## src/rtl/skylark_pkg.sv

```systemverilog
// Shared types and constants for the skylark instruction-fetch front end.
package skylark_pkg;

  localparam int unsigned XLEN = 32;
  localparam logic [XLEN-1:0] RESET_PC = '0;

  typedef enum logic [0:0] {FETCH, DRAIN} fetch_state_t;

  typedef struct packed {
    logic [XLEN-1:0] instr;
    logic [XLEN-1:0] pc;
    logic            branched;
  } fetch_entry_t;

endpackage

```

## src/rtl/fetch_fifo.sv

```systemverilog
// In-order prefetch buffer of fetch entries; flush empties it in one cycle.
module fetch_fifo
  import skylark_pkg::*;
#(
  parameter int unsigned Depth = 2,
  localparam int unsigned CntW = $clog2(Depth) + 1,
  localparam int unsigned PtrW = $clog2(Depth)
) (
  input  logic            clk_i,
  input  logic            rst_ni,
  input  logic            push_i,
  input  fetch_entry_t    wdata_i,
  input  logic            pop_i,
  input  logic            flush_i,
  output fetch_entry_t    rdata_o,
  output logic            full_o,
  output logic            empty_o,
  output logic [CntW-1:0] count_o
);

  fetch_entry_t    mem_q [Depth];
  logic [PtrW-1:0] wr_ptr_q, rd_ptr_q;
  logic [CntW-1:0] count_q;
  logic            do_push, do_pop;

  assign full_o  = (count_q == CntW'(Depth));
  assign empty_o = (count_q == '0);
  assign count_o = count_q;
  assign rdata_o = mem_q[rd_ptr_q];

  // A write at full is only legal when the head leaves in the same cycle.
  assign do_pop  = pop_i && !empty_o;
  assign do_push = push_i && (!full_o || do_pop);

  always_ff @(posedge clk_i) begin
    if (!rst_ni || flush_i) begin
      wr_ptr_q <= '0;
      rd_ptr_q <= '0;
      count_q  <= '0;
    end else begin
      if (do_push) wr_ptr_q <= wr_ptr_q + PtrW'(1);
      if (do_pop)  rd_ptr_q <= rd_ptr_q + PtrW'(1);
      count_q <= count_q + CntW'(do_push) - CntW'(do_pop);
    end
  end

  always_ff @(posedge clk_i) begin
    if (do_push) mem_q[wr_ptr_q] <= wdata_i;
  end

endmodule

```

## src/rtl/fetch_unit.sv

```systemverilog
// Instruction fetch: credit-limited imem requests, prefetch FIFO, redirect flush
// with discard of stale responses, and first-after-redirect tagging.
module fetch_unit #(
  parameter int unsigned            XLEN       = skylark_pkg::XLEN,
  parameter logic [XLEN-1:0]        RESET_PC   = skylark_pkg::RESET_PC,
  parameter int unsigned            FIFO_DEPTH = 2
) (
  input  logic            clk,
  input  logic            reset_n,
  output logic            imem_req,
  output logic [XLEN-1:0] imem_addr,
  input  logic            imem_gnt,
  input  logic            imem_rvalid,
  input  logic [XLEN-1:0] imem_rdata,
  input  logic            redirect_E,
  input  logic [XLEN-1:0] redirect_pc_E,
  input  logic            stall_D,
  output logic [XLEN-1:0] instr_D,
  output logic [XLEN-1:0] pc_D,
  output logic            valid_D,
  output logic            branched_flag_F
);

  import skylark_pkg::*;

  localparam int unsigned CW = $clog2(FIFO_DEPTH) + 1;

  logic [XLEN-1:0] fetch_pc_q, fetch_pc_d, resp_pc_q, resp_pc_d;
  logic [CW-1:0]   in_flight_q, in_flight_d, discard_q, discard_d;
  logic            pending_branch_q, pending_branch_d;
  fetch_state_t    state_q, state_d;

  fetch_entry_t    fifo_wdata, fifo_head;
  logic            fifo_push, fifo_pop, fifo_full, fifo_empty;
  logic [CW-1:0]   fifo_count;

  logic [CW:0]     outstanding, old_stream;
  logic            accept;
  logic [1:0]      unused_redirect_lsb;

  assign unused_redirect_lsb = redirect_pc_E[1:0];

  // Every word that will eventually land (or be dropped) holds a credit.
  assign outstanding = {1'b0, in_flight_q} + {1'b0, fifo_count}
                     + ((state_q == DRAIN) ? {1'b0, discard_q} : '0);

  assign imem_req  = reset_n && !redirect_E && (outstanding < (CW + 1)'(FIFO_DEPTH));
  assign imem_addr = fetch_pc_q;
  assign accept    = imem_req && imem_gnt;

  assign valid_D         = !fifo_empty;
  assign instr_D         = fifo_empty ? '0 : fifo_head.instr;
  assign pc_D            = fifo_empty ? '0 : fifo_head.pc;
  assign branched_flag_F = !fifo_empty && fifo_head.branched;

  assign fifo_pop   = valid_D && !stall_D;
  assign fifo_wdata = '{instr: imem_rdata, pc: resp_pc_q, branched: pending_branch_q};

  always_comb begin
    fetch_pc_d       = fetch_pc_q;
    resp_pc_d        = resp_pc_q;
    in_flight_d      = in_flight_q;
    discard_d        = discard_q;
    pending_branch_d = pending_branch_q;
    fifo_push        = 1'b0;
    old_stream       = {1'b0, discard_q} + {1'b0, in_flight_q} + (CW + 1)'(accept);

    if (redirect_E) begin
      // A response arriving now belongs to the old stream and is dropped here.
      if (imem_rvalid && (old_stream != '0)) old_stream = old_stream - (CW + 1)'(1);
      discard_d        = old_stream[CW-1:0];
      in_flight_d      = '0;
      fetch_pc_d       = {redirect_pc_E[XLEN-1:2], 2'b00};
      resp_pc_d        = {redirect_pc_E[XLEN-1:2], 2'b00};
      pending_branch_d = 1'b1;
    end else begin
      if (accept) fetch_pc_d = fetch_pc_q + XLEN'(4);
      if (imem_rvalid) begin
        if (discard_q != '0) begin
          discard_d = discard_q - CW'(1);
        end else if (in_flight_q != '0 && (!fifo_full || fifo_pop)) begin
          fifo_push        = 1'b1;
          resp_pc_d        = resp_pc_q + XLEN'(4);
          pending_branch_d = 1'b0;
        end
      end
      in_flight_d = in_flight_q + CW'(accept) - CW'(fifo_push);
    end

    state_d = (discard_d != '0) ? DRAIN : FETCH;
  end

  always_ff @(posedge clk) begin
    if (!reset_n) begin
      fetch_pc_q       <= RESET_PC;
      resp_pc_q        <= RESET_PC;
      in_flight_q      <= '0;
      discard_q        <= '0;
      pending_branch_q <= 1'b0;
      state_q          <= FETCH;
    end else begin
      fetch_pc_q       <= fetch_pc_d;
      resp_pc_q        <= resp_pc_d;
      in_flight_q      <= in_flight_d;
      discard_q        <= discard_d;
      pending_branch_q <= pending_branch_d;
      state_q          <= state_d;
    end
  end

  fetch_fifo #(
    .Depth (FIFO_DEPTH)
  ) u_fifo (
    .clk_i   (clk),
    .rst_ni  (reset_n),
    .push_i  (fifo_push),
    .wdata_i (fifo_wdata),
    .pop_i   (fifo_pop),
    .flush_i (redirect_E),
    .rdata_o (fifo_head),
    .full_o  (fifo_full),
    .empty_o (fifo_empty),
    .count_o (fifo_count)
  );

endmodule

```

## config.mk

```make
export PLATFORM = ihp-sg13g2
export DESIGN_NAME = fetch_unit
export DESIGN_NICKNAME = d
export VERILOG_FILES = /design/src/rtl/skylark_pkg.sv /design/src/rtl/fetch_fifo.sv /design/src/rtl/fetch_unit.sv
export SDC_FILE = /design/constraint.sdc
export NUM_CORES = 1
export LEC_CHECK = 0
export BUFFER_PORTS_ARGS = -buffer_cell sg13g2_buf_2
export CAP_MARGIN = 20
export CORE_MARGIN = 24
export CORE_UTILIZATION = 55
export CTS_BUF_LIST = sg13g2_buf_16
export CTS_CLUSTER_DIAMETER = 120
export DETAILED_ROUTE_END_ITERATION = 10
export HOLD_SLACK_MARGIN = 0.15
export MAX_ROUTING_LAYER = Metal4
export PLACE_DENSITY = 0.79
export SYNTH_ARGS = -nofsm -noshare
export SYNTH_HDL_FRONTEND = slang
export SYNTH_HIERARCHICAL = 1
export SYNTH_SLANG_ARGS = --single-unit
export TNS_END_PERCENT = 10
```

## constraint.sdc

```tcl
create_clock -name clk -period 2.07 [get_ports clk]
set_clock_uncertainty 0.05 [all_clocks]
set_input_delay 0.207 -clock clk [delete_from_list [all_inputs] [get_ports clk]]
set_output_delay 0.207 -clock clk [all_outputs]
set_load 0.01 [all_outputs]
```

==> results.md, run 1 <==
* Final core occ at 70.7%
* Crit-path max cell delay at 0.41 ns
* Logic pwr share at 7.4%
* Synth cell types at 37
* GRT Overall Usage at 12.1%
* Worst r2r path cells at 9
* Core area at 34800 sq um
* Worst slew pin tran at 0.516 ns
* Reg2Reg Setup Slack at 0.14 ns
* Pwr Density at 410 nW/um^2
* Kind of critical path: flip-flop to flip-flop
* GP Congestion at 0.677
* GR Overflow Total at 0
* P_sw at 1.56 mW
* Antenna cells at 0
* Max-Cap Viols at 0
* Metal3 routed WL at 16.6 mm
* Number of global-route vias before repair at 8535
* Final Slew Violations at 0
* Final WL at 37.1 mm
* H-Tree Depth at 2
* Register area share after synthesis at 50.6%
* Tapcells at 0
* First-pass GRT wire length at 57.8 mm
* Top cells by area, synth: dfrbpq_1 51%, mux2_1 19%, nor2b_1 3.4%
* Top delay family on crit path: simple AND/OR/NAND/NOR gates
* Crit-path cells: nor2_1 > o21ai_1 > nand4_1 > buf_1 > nor4_2 > buf_1 > nand3_1 > xor2_1 > a21oi_1
* Drt wl/cell at 25.4 microns
* Placed Area at 22100 sq um
* CP max stage cell: nor4_2
* Worst path required time at 2.14 ns
* PortBufs at 164
* Fraction of layout cells with a size suffix above 1 at 15.9%
* Most numerous cell in the Yosys netlist: dfrbpq_1
* Clock power frac at 35.1%
* Synthesized area per cell at 19.9 sq um
* Cells on Worst Hold Path at 3
* Post-synth top area share at 50.6%
* DRT Metal2 WL at 19.9 mm
* Crit-path most repeated cell: buf_1
* Total negative slack at 0 ns
* Post-Syn Instances at 976
* CP endpoint kind: flip-flop
* Peak VDD IR at 8.65 mV
* Initial DRC count at 352
* CTS sink count at 201
* Total Die Area at 55800 sq um
* Die Ht at 236 microns
* Starting Density at 56.0%
* Die Wd at 236 microns
* Period utilization at 93.1%
* Fill count at 1472
* Leakage power at 828 nW
* Worst-Skew Late Latency at 0.25 ns
* Clock transition at path regs at 0.03 ns
* Yosys reg bits at 201
* Reg power frac at 57.5%
* Fin area at 24600 sq um
* Hold Violations, Final at 0
* Crit path buf inv count at 2
* Post-route minimum period at 1.93 ns
* Via-to-Cell Ratio at 5.42
* Via Count at 7914
* Layout area overhead at 26.3%
* Max Freq at 519 MHz
* NumNets Final at 1527
* Synth Warn # at 4
* Root buf cell: buf_16
* Setup crit start kind: flip-flop
* Largest net degree at the start of global routing at 9
* Total CTS buffers at 31
* Initial antenna violation count at 0
* Status: completed
* Crit path arrival time at 2.00 ns
* Prevailing post-synth register cell: dfrbpq_1
* Initial DRT Pass Iterations at 4
* WL Metal4 at 572 microns
* Stages on the worst setup path at 9
* Pint at 8.52 mW
* Max-fanout violation count at 0
* CTS tree: done
* Residual DRC at 0
* Hpwl dp at 27.9 mm
* Clock buffer depth at 3
* Worst hold path type: input port to flip-flop
* Final setup viols at 0
* Detail Route Antenna Nets at 0
* # IOs at 169
* Synth area leader: dfrbpq_1
* Max Fanout on Critical Path at 8
* Row Count at 49
* Sw frac at 15.5%
* RSZ-0062 raised after global routing: false
* Syn Std Cell Area at 19500 sq um
* Slew HR at 79.4%
* Post-synth top cells: 201 x dfrbpq_1, 199 x mux2_1, 73 x nor2b_1
[worst paths after layout]
check,endpoint,startpoint
worst max register to register,resp_pc_q[26],u_fifo/count_o[1]
worst max-delay path,resp_pc_q[26],u_fifo/count_o[1]
worst min-delay path,resp_pc_q[13],reset_n
worst min register to register,u_fifo/mem_q[0][27],u_fifo/mem_q[0][27]
[registers in the layout, indices dropped and copies added, names as in the netlist, named ones only]
| register | cells |
|---|---|
| u_fifo/wr_ptr_q | 1 |
| pending_branch_q | 1 |
| u_fifo/mem_q | 130 |
| u_fifo/count_o | 2 |
| resp_pc_q | 30 |
| u_fifo/rd_ptr_q | 1 |
| discard_q | 2 |
| state_q | 1 |
| in_flight_q | 2 |
| imem_addr | 30 |
[worst min-delay path: stages]
cell	delay, ns
buf_2	0.12
o21ai_1	0.07
a21oi_1	0.03
[layout by cell type (no fill, tap or decap), types with 18 or more instances in the layout]
master         instances
nand2_1               43
mux2_1               199
buf_1                 78
buf_2                171
xor2_1                24
tiehi                201
a21oi_1               68
nand3_1               22
nor2_1                56
nand4_1               18
o21ai_1               41
dlygate4sd3_1         58
buf_16                34
and2_1                30
nor2b_1               73
dfrbpq_1             201
[cell families after synthesis]
group | share of synthesized area, %
multiplexers | 19.6
buffers and inverters | 6.46
XOR/XNOR | 2.68
flip-flops | 50.6
AO/OA/AOI/OAI | 6.21
other | 0.112
AND/OR/NAND/NOR | 14.4
[what timing repair did]
| item | in CTS | in global routing |
|---|---|---|
| endpoints found under the setup margin | 0 | 8 |
| setup buffers | 0 | 0 |
| hold buffers | 58 | 0 |
| gates resized for setup | 0 | 3 |
| hold endpoints to repair | 111 | 0 |
[metal layers]
metal | track usage [%] | up-vias | share of wire [%]
Metal5 | - | - | 0
Metal4 | 0 | 0 | 1.5
Metal3 | 14.2 | 99 | 45
Metal2 | 21.6 | 3504 | 54
Metal1 | - | 4311 | -
[stage by stage]
step                std cells  hold slack (ns)  total power [mW]  setup slack [ns]
floorplan                1180            0.247              6.30             0.315
global route             1459            0.166              10.4            0.0177
global placement         1366            0.258              6.48             0.273
finish                   1459            0.161              10.1             0.142
CTS                      1459            0.151              10.1           0.00438
detailed placement       1366            0.261              6.50             0.212
[final cells by class]
class | count | area, sq um | share of cell area (%)
clock buffer | 34 | 1540 | 6.27
clock inverter | 1 | 5.44 | 0.0221
sequential | 201 | 9850 | 40.1
multi-input combinational | 681 | 8340 | 33.9
inverter | 16 | 87.1 | 0.354
timing repair buffer | 319 | 3260 | 13.3
tie | 207 | 1500 | 6.11
[power by group through the flow]
stage | clock [mW] | combinational (mW) | sequential [mW]
2_1_floorplan | 0 | 0.507 | 5.80
3_3_place_gp | 0 | 0.656 | 5.82
3_5_place_dp | 0 | 0.666 | 5.84
4_1_cts | 3.57 | 0.739 | 5.79
5_1_grt | 3.71 | 0.822 | 5.82
6_report | 3.54 | 0.751 | 5.80
Note: power is estimated with default switching activity, not from simulation.
==> inputs of run 2 (changes only) <==
--- a/config.mk
+++ b/config.mk
@@ -15,6 +15,7 @@
 export HOLD_SLACK_MARGIN = 0.15
 export MAX_ROUTING_LAYER = Metal4
 export PLACE_DENSITY = 0.79
+export REMOVE_ABC_BUFFERS = 1
 export SYNTH_ARGS = -nofsm -noshare
 export SYNTH_HDL_FRONTEND = slang
 export SYNTH_HIERARCHICAL = 1
==> run 2 against run 1 <==
Compared with the run above:
- maximum frequency down 3.6%
- count of clock-buffer cells in the layout unchanged
- worst hold slack better by 0.016 ns
- combinational power about the same
- critical path depth unchanged
- non-clock buffer count up 9
- sequential power about the same
- flip-flop and latch count unchanged
- core utilization up 0.063 points
- via count up 2.7%
- global-route usage up 0.65 points
- critical endpoint is now imem_addr[24]
- largest cell class unchanged
- highest routed layer unchanged
- critical path type is now input port to flip-flop
- sequential share of layout area about the same
==> results.md, run 2 (synthesized netlist as in run 1, its figures left out) <==
* Total CTS buffers at 31 (unchanged)
* Setup crit start kind: input port (was flip-flop)
* Final WS setup at 0.0696 ns (was 0.142 ns)
* GR Overflow Total at 0 (unchanged)
* Reg power frac at 57.5% (about the same)
* Leakage power at 814 nW (was 828 nW)
* P_sw at 1.56 mW (about the same)
* Largest Register: u_fifo/mem_q (unchanged)
* Crit-path cells: dlygate4sd3_1 > buf_2 > nand3b_1 > or4_1 > o21ai_1 > buf_2 > nand4_1 > mux2_1 > a21oi_1 (was nor2_1 > o21ai_1 > nand4_1 > buf_1 > nor4_2 > buf_1 > nand3_1 > xor2_1 > a21oi_1)
* Worst slack at placement at 0.235 ns (was 0.212 ns)
* Via-to-Cell Ratio at 5.54 (was 5.42)
* PortBufs at 164 (unchanged)
* GP Congestion at 0.651 (was 0.677)
* Final Slew Violations at 0 (unchanged)
* First-pass GRT wire length at 60.5 mm (was 57.8 mm)
* # IOs at 169 (unchanged)
* CTS sink count at 201 (unchanged)
* Post-CTS Setup Bufs at 0 (unchanged)
* Worst slew pin tran at 0.401 ns (was 0.516 ns)
* Cells after DPL at 1375 (was 1366)
* Initial DRT Pass Iterations at 4 (unchanged)
* Worst path required time at 2.14 ns (about the same)
* Core area at 34800 sq um (unchanged)
* Initial DRC count at 457 (was 352)
* Total negative slack at 0 ns (unchanged)
* Worst r2r path cells at 10 (was 9)
* Crit-path most repeated cell: buf_2 (was buf_1)
* Critical Path Start: reset_n (was u_fifo/count_o[1])
* NumNets Final at 1536 (was 1527)
* Hold Violations, Final at 0 (unchanged)
* Post-route minimum period at 2.00 ns (was 1.93 ns)
* Crit path arrival time at 2.07 ns (was 2.00 ns)
* RR Startpoint: u_fifo/count_o[1] (unchanged)
* Starting Density at 56.0% (unchanged)
* Drt wl/cell at 26.5 microns (was 25.4 microns)
* Die Wd at 236 microns (unchanged)
* Max-Cap Viols at 0 (unchanged)
* Post-Layout Cell Count at 1468 (was 1459)
* Max-fanout violation count at 0 (unchanged)
* Worst hold path type: input port to flip-flop (unchanged)
* CP max stage cell: dlygate4sd3_1 (was nor4_2)
* Period utilization at 96.6% (was 93.1%)
* Total Die Area at 55800 sq um (unchanged)
* Destination of the critical timing path: imem_addr[24] (was resp_pc_q[26])
* Initial antenna violation count at 0 (unchanged)
* Top delay family on crit path: buffers and inverters (was simple AND/OR/NAND/NOR gates)
* Most frequent cells in the layout: 201 x dfrbpq_1, 201 x tiehi, 199 x mux2_1 (unchanged)
* Status: completed (unchanged)
* Logic pwr share at 7.5% (was 7.4%)
* Final core occ at 70.8% (was 70.7%)
* Sw frac at 15.5% (about the same)
* CTS tree: done (unchanged)
* Stages on the worst setup path at 9 (unchanged)
* Max reg flops at 130 (unchanged)
* Crit path buf inv count at 3 (was 2)
* Max Freq at 500 MHz (was 519 MHz)
* Peak VDD IR at 5.39 mV (was 8.65 mV)
* Fraction of layout cells with a size suffix above 1 at 15.9% (about the same)
* Kind of critical path: input port to flip-flop (was flip-flop to flip-flop)
* Crit-path max cell delay at 0.35 ns (was 0.41 ns)
* Layout area overhead at 26.4% (was 26.3%)
* Root buf cell: buf_16 (unchanged)
* H-Tree Depth at 2 (unchanged)
* Tapcells at 0 (unchanged)
* Number of global-route vias before repair at 8747 (was 8535)
* Pint at 8.52 mW (about the same)
* Clock buffer depth at 3 (unchanged)
* Largest net degree at the start of global routing at 9 (unchanged)
* Reg2Reg Setup Slack at 0.14 ns (about the same)
* Pwr Density at 410 nW/um^2 (about the same)
* Clock transition at path regs at 0.03 ns (about the same)
* Detail Route Antenna Nets at 0 (unchanged)
* Hpwl dp at 29.7 mm (was 27.9 mm)
* Final setup viols at 0 (unchanged)
* GRT Overall Usage at 12.7% (was 12.1%)
* Antenna cells at 0 (unchanged)
* Worst r2r dst: resp_pc_q[12] (was resp_pc_q[26])
* Max Fanout on Critical Path at 8 (unchanged)
* Via Count at 8128 (was 7914)
* CP endpoint kind: flip-flop (unchanged)
* Die Ht at 236 microns (unchanged)
* PnR Total Power at 10.1 mW (about the same)
* Worst-Skew Late Latency at 0.25 ns (about the same)
* RSZ-0062 raised after global routing: true (was false)
* Final WL at 38.8 mm (was 37.1 mm)
* Residual DRC at 0 (unchanged)
* Slew HR at 84.0% (was 79.4%)
* Row Count at 49 (unchanged)
* Clock power frac at 35.0% (was 35.1%)
[run 2: changes by cell type in the layout (fill, tap and decap cells not counted)]
cell,change
buf_4,-9
buf_2,+10
nor2_2,+1
buf_1,+8
nor2_1,-1
[run 2: power by group through the flow]
stage	clock network, mW	registers (mW)	logic (mW)
6_report	3.53	5.80	0.751
5_1_grt	3.71	5.82	0.822
4_1_cts	3.57	5.80	0.741
3_5_place_dp	0	5.84	0.667
3_3_place_gp	0	5.83	0.652
2_1_floorplan	0	5.80	0.486
[run 2: routing by layer]
metal   wire [microns]  up-vias  global-route usage (%)
Metal1               -     4327                       -
Metal2           21000     3640                    23.3
Metal3           16900      161                    14.4
Metal4             958        0                  0.0788
Metal5               0        -                       -
[run 2: worst min path at each step]
stage / from / end / depth (start not counted) / slack [ns]
2_1_floorplan: pending_branch_q / pending_branch_q / 2 / 0.24
3_3_place_gp: u_fifo/mem_q[0][34] / u_fifo/mem_q[0][34] / 1 / 0.26
3_5_place_dp: u_fifo/mem_q[1][23] / u_fifo/mem_q[1][23] / 1 / 0.26
4_1_cts: redirect_pc_E[16] / resp_pc_q[16] / 4 / 0.15
5_1_grt: redirect_pc_E[16] / resp_pc_q[16] / 4 / 0.16
6_report: redirect_pc_E[16] / resp_pc_q[16] / 4 / 0.18
[run 2: final cells by class]
class	count	area [sq um]
inverters	16	87.1
clock buffers	34	1540
flip-flops and latches	201	9850
tie cells	207	1500
fillers	1533	10200
repair buffers	328	3270
multi-input cells	681	8340
clock inverters	1	5.44
[run 2: worst min-delay path, cell delays in order]
cell and delay, ns:
buf_2 0.07, and2_1 0.08, a21oi_1 0.05, nor2_1 0.03
[run 2: what timing repair did]
item / CTS / global route
endpoints found under the setup margin: 8 / 15
gates resized for setup: 1 / 5
hold buffers: 58 / 0
pin swaps: 0 / 0
hold endpoints to repair: 111 / 0
[run 2: stage by stage]
stage          hold WS (ns)  cell area, sq um
4_1_cts               0.154             24600
3_5_place_dp          0.260             22100
5_1_grt               0.162             24600
2_1_floorplan         0.241             19800
6_report              0.177             24600
3_3_place_gp          0.258             22100
==> inputs of run 3 (changes only) <==
--- a/config.mk
+++ b/config.mk
@@ -15,7 +15,6 @@
 export HOLD_SLACK_MARGIN = 0.15
 export MAX_ROUTING_LAYER = Metal4
 export PLACE_DENSITY = 0.79
-export REMOVE_ABC_BUFFERS = 1
 export SYNTH_ARGS = -nofsm -noshare
 export SYNTH_HDL_FRONTEND = slang
 export SYNTH_HIERARCHICAL = 1
==> constraint.sdc (replaced) <==
create_clock -name clk -period 2.07 [get_ports clk]
set_clock_uncertainty 0.05 [all_clocks]
set_input_delay 0.207 -clock clk [delete_from_list [all_inputs] [get_ports clk]]
set_output_delay 0.207 -clock clk [all_outputs]
set_load 0.1 [all_outputs]
==> run 3 against run 2 <==
Compared with the run above:
- largest power group unchanged
- combinational power up 16%
- wire length decreased by 3.5%
- sequential share of layout area rose by 0.11 points
- flip-flop and latch count unchanged
- clock power about the same
- critical path type is now flip-flop to flip-flop
==> results.md, run 3 (synthesized netlist as in run 1, its figures left out) <==
* Starting Density at 56.0% (unchanged)
* GRT Overall Usage at 12.2% (was 12.7%)
* Cells after DPL at 1367 (was 1375)
* Largest Register: u_fifo/mem_q (unchanged)
* Hold Violations, Final at 0 (unchanged)
* RSZ-0062 raised after global routing: false (was true)
* Residual DRC at 0 (unchanged)
* Initial DRT Pass Iterations at 4 (unchanged)
* Max-fanout violation count at 0 (unchanged)
* Tapcells at 0 (unchanged)
* Hold EP: resp_pc_q[3] (was resp_pc_q[16])
* Status: completed (unchanged)
* Worst r2r dst: resp_pc_q[12] (unchanged)
* Layout area overhead at 26.0% (was 26.4%)
* Hpwl dp at 28.1 mm (was 29.7 mm)
* Reg2Reg Setup Slack at 0.18 ns (was 0.14 ns)
* # IOs at 169 (unchanged)
* Antenna cells at 0 (unchanged)
* CP max stage cell: dfrbpq_1 (was dlygate4sd3_1)
* Leakage power at 823 nW (was 814 nW)
* Peak VDD IR at 20.0 mV (was 5.39 mV)
* CTS sink count at 201 (unchanged)
* Clock transition at path regs at 0.03 ns (about the same)
* Crit path buf inv count at 3 (unchanged)
* Setup crit start kind: flip-flop (was input port)
* Die Wd at 236 microns (unchanged)
* Crit-path max cell delay at 0.24 ns (was 0.35 ns)
* Initial DRC count at 387 (was 457)
* Fraction of layout cells with a size suffix above 1 at 15.6% (was 15.9%)
* Final WL at 37.5 mm (was 38.8 mm)
* Number of global-route vias before repair at 8626 (was 8747)
* Total Die Area at 55800 sq um (unchanged)
* CP endpoint kind: flip-flop (unchanged)
* CTS tree: done (unchanged)
* Max-Cap Viols at 0 (unchanged)
* Die Ht at 236 microns (unchanged)
* Initial antenna violation count at 0 (unchanged)
* Worst path required time at 2.15 ns (was 2.14 ns)
* Period utilization at 91.2% (was 96.6%)
* Post-route minimum period at 1.89 ns (was 2.00 ns)
* Max Freq at 530 MHz (was 500 MHz)
* Hold path startpoint: redirect_pc_E[3] (was redirect_pc_E[16])
* H-Tree Depth at 2 (unchanged)
* Final Slew Violations at 0 (unchanged)
* NumNets Final at 1530 (was 1536)
* Via Count at 8055 (was 8128)
* Detail Route Antenna Nets at 0 (unchanged)
* Worst r2r path cells at 10 (unchanged)
* Pwr Density at 416 nW/um^2 (was 410 nW/um^2)
* Max Fanout on Critical Path at 8 (unchanged)
* Kind of critical path: flip-flop to flip-flop (was input port to flip-flop)
* Via-to-Cell Ratio at 5.51 (was 5.54)
* Total CTS buffers at 31 (unchanged)
* Largest net degree at the start of global routing at 9 (unchanged)
* GP Congestion at 0.685 (was 0.651)
* Total negative slack at 0 ns (unchanged)
* Clock buffer depth at 3 (unchanged)
* Core area at 34800 sq um (unchanged)
* Cells on Worst Hold Path at 4 (unchanged)
* Worst hold path type: input port to flip-flop (unchanged)
* Row Count at 49 (unchanged)
* Crit-path most repeated cell: buf_1 (was buf_2)
* Crit path arrival time at 1.97 ns (was 2.07 ns)
* Post-Layout Cell Count at 1462 (was 1468)
* GR Overflow Total at 0 (unchanged)
* Most frequent cells in the layout: 201 x dfrbpq_1, 201 x tiehi, 199 x mux2_1 (unchanged)
* Crit-path cells: nor2_1 > o21ai_1 > nand4_1 > buf_1 > buf_1 > buf_1 > nor4_1 > xnor2_1 > o21ai_1 > and2_1 (was dlygate4sd3_1 > buf_2 > nand3b_1 > or4_1 > o21ai_1 > buf_2 > nand4_1 > mux2_1 > a21oi_1)
* Drt wl/cell at 25.6 microns (was 26.5 microns)
* PortBufs at 164 (unchanged)
* Slew HR at 85.4% (was 84.0%)
* First-pass GRT wire length at 58.4 mm (was 60.5 mm)
* Root buf cell: buf_16 (unchanged)
* RR Startpoint: u_fifo/count_o[1] (unchanged)
* Final setup viols at 0 (unchanged)
* Max reg flops at 130 (unchanged)
* Worst slew pin tran at 0.365 ns (was 0.401 ns)
* Worst-Skew Late Latency at 0.24 ns (was 0.25 ns)
* Top delay family on crit path: simple AND/OR/NAND/NOR gates (was buffers and inverters)
## run 3: cell count changes in the layout (fill, tap and decap cells not counted)
cell,delta
buf_1,-3
buf_2,-3
buf_8,-2
dlygate4sd3_1,+2
nor2_1,+1
nor2_2,-1
## run 3: report_power, final
group          switching [mW]  internal (mW)
logic                   0.398          0.475
clock network            1.13           2.39
registers               0.136           5.66
total                    1.67           8.52
## run 3: area by class of cell
type                    instances  area, sq um
fillers                      1514        10200
flip-flops and latches        201         9850
multi-input cells             681         8340
repair buffers                322         3210
clock buffers                  34         1540
tie cells                     207         1500
inverters                      16         87.1
clock inverters                 1         5.44
## run 3: how the worst max path moves through the flow
| stage | from | end | slack [ns] | depth (start not counted) |
|---|---|---|---|---|
| finish | u_fifo/count_o[1] | resp_pc_q[12] | 0.18 | 10 |
| global route | u_fifo/count_o[1] | instr_D[7] | 0.02 | 8 |
| CTS | u_fifo/count_o[1] | instr_D[5] | 0.03 | 8 |
| detailed placement | redirect_E | imem_addr[15] | 0.14 | 9 |
| global placement | redirect_E | imem_addr[14] | 0.16 | 9 |
| floorplan | imem_addr[2] | imem_addr[31] | 0.21 | 8 |
## run 3: through the flow
stage | power [mW] | setup slack, ns | instance area, sq um | utilization, % | hold slack (ns)
3_3_place_gp | 6.59 | 0.162 | 22000 | 63.3 | 0.258
2_1_floorplan | 6.42 | 0.210 | 20900 | - | 0.247
3_5_place_dp | 6.62 | 0.136 | 22000 | 63.3 | 0.260
4_1_cts | 10.2 | 0.0279 | 24500 | 70.6 | 0.163
5_1_grt | 10.5 | 0.0215 | 24500 | 70.6 | 0.172
6_report | 10.2 | 0.183 | 24500 | 70.6 | 0.187
## run 3: worst register-to-register path: cells and delay by family, from the launching register on
kind            cells  stage delay, ns
flops               1            0.24
compound gates      2            0.24
xor+xnor            1            0.11
simple gates        4            0.64
buf+inv             3            0.49
## run 3: routing by layer
metal / track usage, % / part of all wire [%] / wire (microns)
Metal5: - / 0 / 0
Metal2: 22.1 / 54 / 20100
Metal4: 0 / 1.6 / 588
Metal3: 14.0 / 45 / 16800
## run 3: timing repair
item | 4_1_cts | 5_1_grt
endpoints found under the hold margin | 108 | 0
cloned | 0 | 0
gates resized for setup | 1 | 3
setup endpoints to repair | 8 | 8
hold buffers | 60 | 0
setup buffers | 0 | 0
pin swaps | 0 | 0
